`src/rtl/fft_addr_sequencer.sv`:
```
// Radix-2 DIF FFT address sequencer: issues butterfly address pairs and twiddle indices stage by
// stage, and holds each stage boundary until every write-back of the previous stage has landed.
module fft_addr_sequencer #(
  parameter int unsigned ADDR_WIDTH  = 12,
  parameter int unsigned TW_WIDTH    = 11,
  parameter int unsigned STAGE_WIDTH = 4
) (
  input  logic                   i_clk,
  input  logic                   i_rstn,
  input  logic                   i_DATA_LOADED,
  input  logic [ADDR_WIDTH-1:0]  i_SAMPLES_NUMBER,
  output logic                   o_BF_VALID,
  input  logic                   i_BF_READY,
  output logic [ADDR_WIDTH-1:0]  o_ADDR_A,
  output logic [ADDR_WIDTH-1:0]  o_ADDR_B,
  output logic [TW_WIDTH-1:0]    o_TWIDDLE,
  output logic [STAGE_WIDTH-1:0] o_STAGE,
  input  logic                   i_WB_DONE,
  output logic                   o_BUSY,
  output logic                   o_CALC_END,
  output logic                   o_ERR
);

  typedef enum logic [1:0] {StIdle, StIssue, StDrain, StDone} state_e;

  state_e                 state_q, state_d;
  logic [ADDR_WIDTH-1:0]  n_q, n_d;
  logic [STAGE_WIDTH-1:0] log_n_q, log_n_d;
  logic [STAGE_WIDTH-1:0] stage_q, stage_d;
  logic [ADDR_WIDTH-1:0]  j_q, j_d;
  logic [ADDR_WIDTH-1:0]  base_q, base_d;
  logic [ADDR_WIDTH-1:0]  bf_cnt_q, bf_cnt_d;
  logic [ADDR_WIDTH-1:0]  outst_q, outst_d;
  logic                   err_q, err_d;
  logic [ADDR_WIDTH-1:0]  addr_a_q, addr_a_d;
  logic [ADDR_WIDTH-1:0]  addr_b_q, addr_b_d;
  logic [TW_WIDTH-1:0]    tw_q, tw_d;

  logic                   xfer;
  logic                   n_valid;
  logic [ADDR_WIDTH-1:0]  span;
  logic [ADDR_WIDTH-1:0]  span_d;
  logic [STAGE_WIDTH-1:0] tw_sh;

  function automatic logic [STAGE_WIDTH-1:0] log2_of(input logic [ADDR_WIDTH-1:0] v);
    log2_of = '0;
    for (int i = 0; i < ADDR_WIDTH; i++) begin
      if (v[i]) log2_of = STAGE_WIDTH'(i);
    end
  endfunction

  assign o_BF_VALID = (state_q == StIssue);
  assign o_BUSY     = (state_q == StIssue) || (state_q == StDrain);
  assign o_CALC_END = (state_q == StDone);
  assign o_ERR      = err_q;
  assign o_ADDR_A   = addr_a_q;
  assign o_ADDR_B   = addr_b_q;
  assign o_TWIDDLE  = tw_q;
  assign o_STAGE    = stage_q;

  assign xfer = o_BF_VALID & i_BF_READY;
  assign span = n_q >> (stage_q + STAGE_WIDTH'(1));
  // Any power of two that fits in ADDR_WIDTH bits is at most 2^(ADDR_WIDTH-1).
  assign n_valid = ((i_SAMPLES_NUMBER & (i_SAMPLES_NUMBER - ADDR_WIDTH'(1))) == '0) &&
                   (i_SAMPLES_NUMBER >= ADDR_WIDTH'(4));

  always_comb begin
    state_d  = state_q;
    n_d      = n_q;
    log_n_d  = log_n_q;
    stage_d  = stage_q;
    j_d      = j_q;
    base_d   = base_q;
    bf_cnt_d = bf_cnt_q;
    outst_d  = outst_q;
    err_d    = err_q;

    if (xfer && !i_WB_DONE) begin
      outst_d = outst_q + ADDR_WIDTH'(1);
    end else if (!xfer && i_WB_DONE) begin
      if (outst_q == '0) err_d = 1'b1;
      else               outst_d = outst_q - ADDR_WIDTH'(1);
    end

    unique case (state_q)
      StIdle, StDone: begin
        if (i_DATA_LOADED) begin
          n_d      = i_SAMPLES_NUMBER;
          log_n_d  = log2_of(i_SAMPLES_NUMBER);
          stage_d  = '0;
          j_d      = '0;
          base_d   = '0;
          bf_cnt_d = '0;
          outst_d  = '0;
          err_d    = !n_valid;
          state_d  = n_valid ? StIssue : StIdle;
        end
      end
      StIssue: begin
        if (i_BF_READY) begin
          if (bf_cnt_q == (n_q >> 1) - ADDR_WIDTH'(1)) begin
            bf_cnt_d = '0;
            j_d      = '0;
            base_d   = '0;
            state_d  = StDrain;
          end else begin
            bf_cnt_d = bf_cnt_q + ADDR_WIDTH'(1);
            if (j_q == span - ADDR_WIDTH'(1)) begin
              j_d    = '0;
              base_d = base_q + (span << 1);
            end else begin
              j_d    = j_q + ADDR_WIDTH'(1);
            end
          end
        end
      end
      StDrain: begin
        // Next stage reads what this one wrote, so wait for every write-back.
        if (outst_d == '0) begin
          if (stage_q == log_n_q - STAGE_WIDTH'(1)) begin
            state_d = StDone;
          end else begin
            stage_d = stage_q + STAGE_WIDTH'(1);
            state_d = StIssue;
          end
        end
      end
      default: state_d = StIdle;
    endcase

    // Command registers follow the next counter values so they line up with o_BF_VALID.
    span_d   = n_d >> (stage_d + STAGE_WIDTH'(1));
    tw_sh    = stage_d + STAGE_WIDTH'(ADDR_WIDTH - 1) - log_n_d;
    addr_a_d = base_d + j_d;
    addr_b_d = base_d + j_d + span_d;
    tw_d     = TW_WIDTH'(j_d << tw_sh);
  end

  always_ff @(posedge i_clk or negedge i_rstn) begin
    if (!i_rstn) begin
      state_q  <= StIdle;
      n_q      <= '0;
      log_n_q  <= '0;
      stage_q  <= '0;
      j_q      <= '0;
      base_q   <= '0;
      bf_cnt_q <= '0;
      outst_q  <= '0;
      err_q    <= 1'b0;
      addr_a_q <= '0;
      addr_b_q <= '0;
      tw_q     <= '0;
    end else begin
      state_q  <= state_d;
      n_q      <= n_d;
      log_n_q  <= log_n_d;
      stage_q  <= stage_d;
      j_q      <= j_d;
      base_q   <= base_d;
      bf_cnt_q <= bf_cnt_d;
      outst_q  <= outst_d;
      err_q    <= err_d;
      addr_a_q <= addr_a_d;
      addr_b_q <= addr_b_d;
      tw_q     <= tw_d;
    end
  end

endmodule

```
`config.mk`:
```
export PLATFORM = asap7
export DESIGN_NAME = fft_addr_sequencer
export DESIGN_NICKNAME = d
export VERILOG_FILES = /design/src/rtl/fft_addr_sequencer.sv
export SDC_FILE = /design/constraint.sdc
export NUM_CORES = 1
export LEC_CHECK = 0
export ABC_AREA = 1
export BUFFER_PORTS_ARGS = -buffer_cell BUFx3_ASAP7_75t_R
export CAP_MARGIN = 20
export CORE_UTILIZATION = 35
export CORNER = BC
export DETAILED_ROUTE_END_ITERATION = 12
export PLACE_DENSITY_LB_ADDON = 0.25
export SLEW_MARGIN = 20
export SYNTH_ARGS = -nofsm -noshare
export SYNTH_HDL_FRONTEND = slang
export SYNTH_SLANG_ARGS = --single-unit
```
`constraint.sdc`:
```
# times in ps, capacitances in fF
create_clock -name i_clk -period 870 [get_ports i_clk]
set_clock_uncertainty 5 [all_clocks]
set_input_delay 174 -clock i_clk [delete_from_list [all_inputs] [get_ports i_clk]]
set_output_delay 174 -clock i_clk [all_outputs]
set_load 1 [all_outputs]
```
Word-level counts from Yosys, hierarchy flattened

Cells that the tools add are included.

Flip-flop bits (word level): 106
Latch bits: 0
RAM bits: 0
Memory bits (read-only): 0
Input port bits: 17
Memories: 0

Add/sub/neg operators: 15
Multiply operators: 0
Div/mod/pow operators: 0
Magnitude comparators: 1
Equality and inequality tests: 10
Shift operators: 3
Mux-type cells: 50
Bitwise logic cells: 2
Reduce and logical (&&, ||, !) cells: 15

Operator list:

| operator                | number |
|---|---|
| $mux W12                | 18 |
| $pmux W12 S2            | 3 |
| $mux W4                 | 15 |
| $add A12 B1 Y12 const B | 3 |
| $add A12 B12 Y12        | 3 |
| $logic_not A12 Y1       | 3 |
| $sub A12 B1 Y12 const B | 3 |
| $eq A12 B12 Y1          | 2 |
| $shr A12 B4 Y12         | 2 |
| $and A12 B12 Y12        | 1 |
| $ge A12 B3 Y1 const B   | 1 |
| $shl A12 B4 Y11         | 1 |
| $sub A11 B1 Y12 const B | 1 |
| $mux W2                 | 5 |
| $add A4 B1 Y4 const B   | 2 |
| $pmux W4 S2             | 1 |
| $mux W1                 | 7 |
| $ne A2 B1 Y1 const B    | 3 |
| $pmux W2 S3             | 1 |
| $add A4 B4 Y4 const B   | 1 |
| $eq A2 B2 Y1 const B    | 2 |
| $eq A4 B4 Y1            | 1 |
| $reduce_and A4 Y1       | 1 |
| $sub A4 B1 Y4 const B   | 1 |
| other kinds (11)        | 15 |

Logic depth before layout (Yosys ltp)

Gate-level depths: netlist of the first run.

Depth after elaboration: 15
Gate-level depth with buffers: 35
Depth with buffers taken out: 33

Worst setup path after synthesis of the first run

No wires, ideal clock.

Path type: input to register
Start: input port i_BF_READY
End: register addr_b_q[8] (netlist: o_ADDR_B[8])
Arrival: 681.0 ps
Path slack: 169.3 ps
Cell stages on the path: 31
Cells stage by stage: INVx1 -> NOR2x1 -> NAND2x1 -> INVx1 -> AND3x1 -> NOR2x1 -> XOR2x2 -> AND2x2 -> NAND2x1 -> NOR2x1 -> NAND3x1 -> NOR2x1 -> NAND2x1 -> AOI21x1 -> NOR2x1 -> NOR2x1 -> BUFx2 -> NAND2x1 -> AOI21x1 -> NAND2x1 -> AOI21x1 -> INVx1 -> FAx1 -> INVx1 -> AOI21x1 -> OAI21x1 -> NAND2x1 -> NAND2x1 -> AOI21x1 -> NOR2x1 -> XOR2x2

Longest elaborated chain between the ends: 11
Elaborated cells on any way between the ends: 17

RTL lines:

| item                 | RTL line | RTL |
|---|---|---|
| start, declared      | 13       | `input logic i_BF_READY,` |
| $and A1 B1 Y1        | 61       | `assign xfer = o_BF_VALID & i_BF_READY;` |
| $logic_not A1 Y1     | 80       | `end else if (!xfer && i_WB_DONE) begin` |
| $logic_and A1 B1 Y1  | 80       |  |
| $mux W12             | 80       |  |
| $mux W12             | 78       | `if (xfer && !i_WB_DONE) begin` |
| $logic_not A12 Y1    | 119      | `if (outst_d == '0) begin` |
| $mux W4              | 119      |  |
| $pmux W4 S2          | 85       | `unique case (state_q)` |
| $add A4 B1 Y4        | 132      | `span_d = n_d >> (stage_d + STAGE_WIDTH'(1));` |
| $shr A12 B4 Y12      | 132      |  |
| $add A12 B12 Y12 *   | 135      | `addr_b_d = base_d + j_d + span_d;` |
| via addr_b_d[8]      | 36       | `logic [ADDR_WIDTH-1:0] addr_b_q, addr_b_d;` |
| end signal, assigned | 164      | `addr_b_q <= addr_b_d;` |
| end, declared        | 36       |  |

Mark *: on every way through the listed nets, which the timed path passes. The rest lies on a longest branch.
A chain may end at the register's enable or synchronous reset.

Final worst setup path of the first run

Start: register stage_q[1] (netlist: o_STAGE[1])
End: register addr_b_q[8] (netlist: o_ADDR_B[8])

Longest elaborated chain between the ends: 10
Elaborated cells on any way between the ends: 22

RTL lines:

| item                            | RTL line | RTL |
|---|---|---|
| start, declared                 | 29       | `logic [STAGE_WIDTH-1:0] stage_q, stage_d;` |
| start signal, assigned          | 157      | `stage_q <= stage_d;` |
| $add A4 B1 Y4 *                 | 62       | `assign span = n_q >> (stage_q + STAGE_WIDTH'(1));` |
| $shr A12 B4 Y12 *               | 62       |  |
| $sub A12 B1 Y12                 | 108      | `if (j_q == span - ADDR_WIDTH'(1)) begin` |
| $eq A12 B12 Y1                  | 108      |  |
| $mux W12 *                      | 108      |  |
| $mux W12 *                      | 101      | `if (bf_cnt_q == (n_q >> 1) - ADDR_WIDTH'(1)) begin` |
| $mux W12 *                      | 100      | `if (i_BF_READY) begin` |
| $pmux W12 S2 *                  | 85       |  |
| via base_d[1]                   | 31       | `logic [ADDR_WIDTH-1:0] base_q, base_d;` |
| $add A12 B12 Y12 * (2 in a row) | 135      |  |
| via addr_b_d[8]                 | 36       |  |

Marked as above.

==> results of run 1 <==
## cells by family (layout without fill, tap and decap cells)
group	count (synthesis)	in the layout
simple gates	640	640
compound gates	384	384
buf+inv	325	362
flops	106	106
xor+xnor	101	101
fa+ha+maj	11	11
other cells	1	106
## critical path, stage by stage (launching register included)
cell,delay [ps]
DFFASRHQNx1,78
NOR2x2,28
XOR2x2,63
INVx2,43
AOI21x1,25
NAND2x1,11
OAI21x1,17
NOR2x2,31
NAND3x2,27
NOR3x1,14
AOI21x1,12
NOR2x1,17
NAND3x1,34
OAI21x1,47
NAND2x1,30
INVx1,15
NOR2x1,19
FAx1,79
FAx1,37
INVx1,13
AOI21x1,13
OAI21x1,10
NAND2x1,13
NAND2x1,13
AOI21x1,15
NOR2x1,10
XOR2x2,25
## where the power goes
group          internal [mW]  total [mW]  switching, mW
Combinational          0.244       0.624          0.380
Sequential             0.168       0.197         0.0295
Clock                 0.0607       0.136         0.0756
## path summary, 6_finish.rpt
path	from	end	slack [ps]	cells past startpoint
setup / recovery	o_STAGE[1]	o_ADDR_B[8]	97	26
hold / removal	base_q[11]	base_q[11]	39	1
setup reg to reg	o_STAGE[1]	o_ADDR_B[8]	97	26
hold reg to reg	base_q[11]	base_q[11]	39	1
max in group asynchronous	i_rstn	n_q[7]	605	2
min in group asynchronous	i_rstn	j_q[9]	138	1
## routing by layer
layer / up-vias / global-route usage / part of all wire
M6: 0 / 0 / 0
M2: 7167 / 0.189 / 0.42
M7: - / 0 / 0
M4: 39 / 0.0168 / 0.056
M3: 427 / 0.168 / 0.51
M5: 0 / 0.0106 / 0.0094
M1: 5076 / - / -
## state kept, by name, summed over array words and instances, names as in the netlist
| name | cells |
|---|---|
| log_n_q | 4 |
| state_q | 2 |
| bf_cnt_q | 12 |
| o_STAGE | 4 |
| n_q | 12 |
| o_ADDR_A | 12 |
| base_q | 12 |
| o_ERR | 1 |
| o_TWIDDLE | 11 |
| j_q | 12 |
| outst_q | 12 |
| o_ADDR_B | 12 |
## Yosys cell counts (5+ instances only)
cell type      n  area share
AOI22x1        5      0.0041
NAND2x1      227        0.11
FAx1           6      0.0069
AND3x1        48       0.024
BUFx6f         6      0.0049
OA211x2        5      0.0033
INVx2          8      0.0026
NOR2x1       223        0.11
NAND2x2       13       0.011
OR5x1          5      0.0033
NOR2x2         9      0.0073
OR3x1          5      0.0024
AND2x2        60       0.029
OR2x2          6      0.0029
BUFx2         35       0.014
XOR2x2        84       0.075
AO21x1        73       0.036
NAND3x1       26       0.023
XNOR2x2       13       0.012
NOR3x1        10      0.0090
DFFASRHQNx1  106        0.22
AOI21x1      114       0.074
INVx1        269       0.066
OAI21x1      147       0.096
OA21x2        20       0.011
AOI211x1       5      0.0049
MAJx2          5      0.0037
## area by class of cell
| cell class | count | area share |
|---|---|---|
| multi-input combinational | 1136 | 0.631 |
| sequential | 106 | 0.208 |
| inverter | 278 | 0.0637 |
| timing repair buffer | 68 | 0.0314 |
| tap | 166 | 0.0251 |
| tie | 106 | 0.0240 |
| clock buffer | 10 | 0.00936 |
| clock inverter | 6 | 0.00763 |
## metrics by stage
stage	power [mW]	setup WS [ps]	hold WS (ps)	util	area, µm²
after global routing	1.00	58.3	40.1	0.383	193
after global placement	0.826	88.5	38.5	0.376	190
after CTS	0.966	96.6	39.3	0.383	193
final	0.958	97.3	39.1	0.383	193
after floorplan	0.750	169	37.1	-	183
after detailed placement	0.829	79.9	39.1	0.376	190
==> run metrics, run 1 <==
status=complete, no violations; Die X=24.6 µm; PortBufs=59; Worst-Skew Late Latency=46 ps; Die Ht=24.6 µm; Post CTS Setup Buffer Count=0; sequential area share after synthesis=0.225; Final Hold Fails=0; CTS Sinks=106; Residual DRC=0; clk buf depth=2; drt first-iter violations=152; routed via count=12,700; Highest Clock Rate=1.29 GHz; RSZ-0062 raised after global routing=false; Worst Setup Start Kind=flop; CP arrival=800 ps; post-CTS sizing=0; Detailed Route WL=3.92 mm; Main synth FF type=DFFASRHQNx1; most common cell after layout, fill and taps aside=INVx1; synthesized instance count=1,568; Starting Density=0.354; post-synthesis cell area=179 µm²; total clock buffers created by CTS=9; xor-xnor portion of the synthesized cell area=0.0910; main combinational cell family by area after synthesis=simple AND/OR/NAND/NOR gates; Lkg Pwr=114 nW; Die ar.=605 µm²; antenna-violating nets left=0; Slew headroom=0.449; Critical Path RT=897 ps; VDD IR-drop max=0.00144 V; non-filler cells, final=1,876; first-pass GRT wire length=6.16 mm; Setup violations, final=0; DRT Pass-1 Iters=3; TritonCTS clock tree=built; vias in the first global route=11,700; dpl cells=1,860; core area=505 µm²; Clk pin slew, worst setup/hold paths=16 ps; Multi-input gate area=122 µm²; FP Rows=83; FF+latch count, synth=106; WL/cell=2.09 µm; worst-margin pin slew=176 ps; n_diodes=0; hold crit path type=reg2reg; fillers=2,557; part of the cycle the worst path needs=0.888; M4 Wirelength=221 µm; WL M2=1.64 mm; Syn. warnings=1; max cap viols=0; share of cells above drive strength 1=0.182; count of cell types in the netlist=42; Reg area=40.2 µm²; crit path time final=773 ps; All-Layer GR Usage=0.0796; placer congestion estimate=0.569; P per Cell Area=4960 nW/µm²; # IOs=60; setup TNS=0 ps; area share of and/or/nand/nor cells after synthesis=0.338; fin. max-slew vios=0; CP Class=reg2reg; Mean Syn Cell Area=0.114 µm²; mean number of vias per cell=6.77; DP HPWL=3.32 mm; nets=1,728; CTS Hold Bufs=0; commonest non-fill, non-tap cells in the layout=INVx1, NAND2x1, NOR2x1; Routed M3 length=2.01 mm; Root Driver=BUFx8; CP Max Fanout=21; H-tree depth=3; asr flop ratio synth=1.00; area grow syn2layout=8.09%; CP endpoint kind=flop; Compound-Gate Fraction of Synth Area=0.242; largest net degree at the start of global routing=59; post-synthesis adder-cell area fraction=0.0105; Overflow after GRT=0
Note: power is estimated with default switching activity, not from simulation.
==> run 2: changes to the inputs <==
- CORE_ASPECT_RATIO: default -> 1.25
==> run 2 against run 1 <==
Effect of this change:
- first-iteration DRC count is 27% higher
- non-clock buffer count is 3 higher
- utilization hardly changed
- via count down 1.8%
- global-route usage about the same
- cell count up 1.2%
- largest power group unchanged
==> run metrics, run 2 (synthesized netlist as in run 1, its figures left out) <==
M4 Wirelength=172 µm (-22%); nets=1,731 (+0.17%); # IOs=60 (unchanged); DP HPWL=3.32 mm (about the same); RSZ-0062 raised after global routing=false; core area=506 µm² (+0.23%); clk buf depth=2 (unchanged); post-route cell area=193 µm² (+0.18%); fin. max-slew vios=0 (unchanged); Routed M3 length=2.21 mm (+9.5%); Lkg Pwr=114 nW (+0.52%); VDD IR-drop max=0.00186 V (+30%); most common cell after layout, fill and taps aside=INVx1; Critical Path RT=898 ps (about the same); antenna-violating nets left=0 (unchanged); WL M2=1.47 mm (-10%); n_diodes=0 (unchanged); CP Max Fanout=21 (unchanged); share of cells above drive strength 1=0.183 (+0.00143); worst r2r src=o_STAGE[1]; WL/cell=2.05 µm (-1.7%); FP Rows=93 (+12%); vias in the first global route=11,700 (+0.36%); CP top delay family=simple AND/OR/NAND/NOR gates; CTS Hold Bufs=0 (unchanged); CP Class=reg2reg; mean number of vias per cell=6.58 (-2.9%); Residual DRC=0 (unchanged); Slew headroom=0.672 (+0.224); routed via count=12,500 (-1.8%); hold_ws=39.2 ps (+0.139 ps); Comb pwr share=0.657 (+0.005); crit-path max cell delay=80 ps (+2 ps); TritonCTS clock tree=built; Clk pwr share=0.137 (-0.005); CP arrival=778 ps (-22 ps); P per Cell Area=4940 nW/µm² (-0.33%); hold crit path type=reg2reg; hold wc startpoint=base_q[11]; commonest non-fill, non-tap cells in the layout=INVx1, NAND2x1, NOR2x1; crit path time final=750 ps (-22.7 ps); Buf+Inv Stages, Crit Path=4 (+1); Overflow after GRT=0 (unchanged); most frequent CP cell=NAND2x1; Clk pin slew, worst setup/hold paths=17 ps (about the same); largest net degree at the start of global routing=67 (+14%); post-CTS sizing=0 (unchanged); H-tree depth=3 (unchanged); area grow syn2layout=8.28%; Int Pwr=0.474 mW (+0.19%); first-pass GRT wire length=6.07 mm (-1.5%); Critical path origin=o_STAGE[1]; CTS Sinks=106 (unchanged); Post CTS Setup Buffer Count=0 (unchanged); area of placed instances=191 µm² (+0.40%); drt first-iter violations=193 (+27%); Detailed Route WL=3.90 mm (-0.51%); Final Hold Fails=0 (unchanged); CP endpoint kind=flop; part of the cycle the worst path needs=0.862 (-0.0261); Worst Setup Start Kind=flop; Die Ht=27.3 µm (+11%); status=complete, no violations; Starting Density=0.353 (-0.000796); Root Driver=BUFx8; net switching power=0.483 mW (-0.48%); DRT Pass-1 Iters=4 (+1); Die X=22.2 µm (-9.7%); setup TNS=0 ps (unchanged); PortBufs=59 (unchanged); switching share of power=0.505 (-0.00169); sequential share of power=0.206 (about the same); Highest Clock Rate=1.33 GHz (+3.0%); max cap viols=0 (unchanged); All-Layer GR Usage=0.0801 (+0.000431); fillers=2,614 (+2.2%); Setup violations, final=0 (unchanged); Die ar.=605 µm² (about the same); placer congestion estimate=0.588 (+3.2%); Worst-Skew Late Latency=50 ps (+3 ps); worst-margin pin slew=105 ps (-71.6 ps); slowest cell on the critical path=DFFASRHQNx1; total clock buffers created by CTS=9 (unchanged)
==> run 2: power by group through the flow <==
stage,clock network (mW),registers (mW),logic [mW]
global placement,0,0.201,0.627
global route,0.139,0.199,0.659
detailed placement,0,0.202,0.631
CTS,0.134,0.198,0.631
floorplan,0,0.188,0.562
finish,0.131,0.197,0.628
==> run 2: final timing paths <==
check	to	slack, ps	cells past startpoint
min reg2reg	base_q[11]	39	1
max in group asynchronous	o_ERR	599	3
min in group asynchronous	j_q[5]	131	1
max	o_ADDR_B[8]	120	29
max reg2reg	o_ADDR_B[8]	120	29
min	base_q[11]	39	1
==> run 2: through the flow <==
stage | power [mW] | std cells | util | setup WS, ps
final | 0.956 | 1899 | 0.382 | 120
after global routing | 0.997 | 1899 | 0.382 | 89.3
after CTS | 0.963 | 1898 | 0.382 | 119
after detailed placement | 0.832 | 1882 | 0.377 | 85.2
after global placement | 0.829 | 1881 | 0.376 | 93.6
after floorplan | 0.750 | 1673 | - | 169
==> run 2: layout make-up <==
class / instances / area, µm² / share of cell area
inverters: 278 / 12.3 / 0.0636
clock inverters: 4 / 0.598 / 0.00309
clock buffers: 12 / 1.95 / 0.0101
flip-flops and latches: 106 / 40.2 / 0.208
repair buffers: 71 / 6.56 / 0.0339
tie cells: 106 / 4.64 / 0.0240
multi-input cells: 1136 / 122 / 0.630
well taps: 186 / 5.42 / 0.0280
==> run 2: worst register-to-register path, delay by kind of cell (launching register included) <==
| kind | cells | stage delay (ps) |
|---|---|---|
| AOI/OAI and AO/OA | 7 | 140 |
| xor gates and xnor gates | 2 | 88 |
| adders and majority gates | 1 | 31 |
| buffers and inverters | 4 | 87 |
| DFF | 1 | 80 |
| and+or+nand+nor | 15 | 304 |
==> run 2: metal layers <==
metal,vias up,global-route usage,part of all wire
M7,-,0,0
M2,7019,0.170,0.38
M1,5083,-,-
M6,0,0,0
M4,31,0.0150,0.044
M5,0,0.0122,0.012
M3,353,0.186,0.57
==> run 3: changes to the inputs <==
- CORE_UTILIZATION: 35 -> 39
==> run 3 against run 2 <==
Effect of this change:
- clock power is 4% higher
- highest routed layer unchanged
- critical path depth fell by 3
- utilization is 4.3 points higher
- critical endpoint unchanged
- design area fell by 0.29%
- sequential power hardly changed
- global-route usage rose by 0.69 points
- clock-buffer cell count fell by 2
- via count increased by 0.18%
- routed wire length is 1.1% lower
==> run metrics, run 3 (synthesized netlist as in run 1, its figures left out) <==
max cap viols=0 (unchanged); Final Hold Fails=0 (unchanged); Starting Density=0.394 (+0.0412); WL/cell=2.04 µm (-0.40%); part of the cycle the worst path needs=0.888 (+0.0264); CP endpoint kind=flop; slowest cell on the critical path=FAx1; DP HPWL=3.29 mm (-0.98%); fillers=2,423 (-7.3%); setup TNS=0 ps (unchanged); hold crit path type=reg2reg; Lkg Pwr=113 nW (-0.57%); Highest Clock Rate=1.29 GHz (-3.0%); Die ar.=548 µm² (-9.4%); CTS Sinks=106 (unchanged); vias in the first global route=11,600 (-0.55%); Residual DRC=0 (unchanged); All-Layer GR Usage=0.0869 (+0.00686); VDD IR-drop max=0.00178 V (-4.4%); mean number of vias per cell=6.63 (+0.87%); net switching power=0.488 mW (+1.1%); most common cell after layout, fill and taps aside=INVx1; first-pass GRT wire length=6.06 mm (-0.20%); commonest non-fill, non-tap cells in the layout=INVx1, NAND2x1, NOR2x1; Worst Setup Start Kind=flop; worst r2r dst=o_ADDR_B[8]; WL M2=1.43 mm (-3.2%); # IOs=60 (unchanged); TritonCTS clock tree=built; Total Power=0.961 mW (+0.43%); Overflow after GRT=0 (unchanged); Die Ht=25.9 µm (-4.9%); hold_ws=40.4 ps (+1.20 ps); number of cells on the worst hold path=1 (unchanged); Clk pwr share=0.141 (+0.004); total clock buffers created by CTS=9 (unchanged); reg2reg setup slack=97 ps (-23 ps); status=complete, no violations; hold wc startpoint=log_n_q[3]; Worst-Skew Late Latency=46 ps (-3 ps); share of cells above drive strength 1=0.182 (-0.00143); sequential share of power=0.205 (about the same); Buf+Inv Stages, Crit Path=3 (-1); final core utilization=0.426 (+0.0434); n_diodes=0 (unchanged); CP Class=reg2reg; WHS Endpoint=log_n_q[3]; Die X=21.1 µm (-4.8%); RSZ-0062 raised after global routing=false; post-CTS sizing=0 (unchanged); Critical Path RT=897 ps (about the same); CTS Hold Bufs=0 (unchanged); H-tree depth=3 (unchanged); routed via count=12,500 (+0.18%); nets=1,728 (-0.17%); clk buf depth=2 (unchanged); Detailed Route WL=3.86 mm (-1.1%); worst-margin pin slew=161 ps (+56.4 ps); core area=453 µm² (-10%); P per Cell Area=4980 nW/µm² (+0.72%); area grow syn2layout=7.97%; antenna-violating nets left=0 (unchanged); placer congestion estimate=0.575 (-2.2%); DRT Pass-1 Iters=3 (-1); fin. max-slew vios=0 (unchanged); Comb pwr share=0.653 (-0.004); FP Rows=88 (-5.4%); CP arrival=800 ps (+23 ps); crit-path max cell delay=78 ps (-2 ps); Root Driver=BUFx8; Setup violations, final=0 (unchanged); Slew headroom=0.496 (-0.176); crit path time final=773 ps (+22.9 ps); worst r2r src=o_STAGE[1]; Int Pwr=0.473 mW (-0.21%); Routed M3 length=2.17 mm (-1.5%); PortBufs=59 (unchanged); Clk pin slew, worst setup/hold paths=18 ps (about the same); drt first-iter violations=140 (-27%); switching share of power=0.508 (+0.00317); CP Max Fanout=21 (unchanged); M4 Wirelength=202 µm (+17%); R2R cell count=26 (-10%); CP top delay family=simple AND/OR/NAND/NOR gates; largest net degree at the start of global routing=58 (-13%); Post CTS Setup Buffer Count=0 (unchanged)
run 3: cell types whose count changed in the layout (fill, tap and decap cells not counted), sizes merged:
cell	delta
INV	+1
BUF	-5
CKINVDC	+1
run 3: cell type report:
type | count | area (µm²) | area share
Tie cell | 106 | 4.64 | 0.0240
Sequential cell | 106 | 40.2 | 0.208
Multi-Input combinational cell | 1136 | 122 | 0.631
Tap cell | 176 | 5.13 | 0.0266
Clock buffer | 10 | 1.81 | 0.00937
Timing Repair Buffer | 68 | 6.01 | 0.0311
Clock inverter | 6 | 1.04 | 0.00537
Inverter | 278 | 12.3 | 0.0638
run 3: stage by stage:
step                std cells  worst slack [ps]  cell area, µm²
detailed placement       1870              80.8             190
floorplan                1673               169             183
finish                   1886              97.1             193
CTS                      1886               100             193
global placement         1869              87.5             190
global route             1886              61.3             193
run 3: metal layers:
layer	share of wire	GRT usage	up-vias
M1	-	-	5077
M2	0.37	0.182	6977
M3	0.56	0.203	425
M4	0.052	0.0145	30
M5	0.014	0.0171	0
M6	0	0	0
M7	0	0	-
run 3: worst max-delay path by stage:
stage | start | endpoint | slack, ps | cells past startpoint
after floorplan | i_BF_READY | o_ADDR_B[8] | 169 | 31
after global placement | i_BF_READY | o_ADDR_B[8] | 88 | 32
after detailed placement | i_BF_READY | o_ADDR_B[8] | 81 | 32
after CTS | o_STAGE[1] | o_ADDR_B[8] | 100 | 26
after global routing | o_STAGE[1] | o_ADDR_B[8] | 61 | 26
final | o_STAGE[1] | o_ADDR_B[8] | 97 | 26
run 3: power groups by stage:
stage / Sequential [mW] / Clock, mW / Combinational [mW]
after floorplan: 0.188 / 0 / 0.562
after global placement: 0.201 / 0 / 0.626
after detailed placement: 0.201 / 0 / 0.629
after CTS: 0.198 / 0.139 / 0.630
after global routing: 0.199 / 0.144 / 0.658
final: 0.197 / 0.136 / 0.628
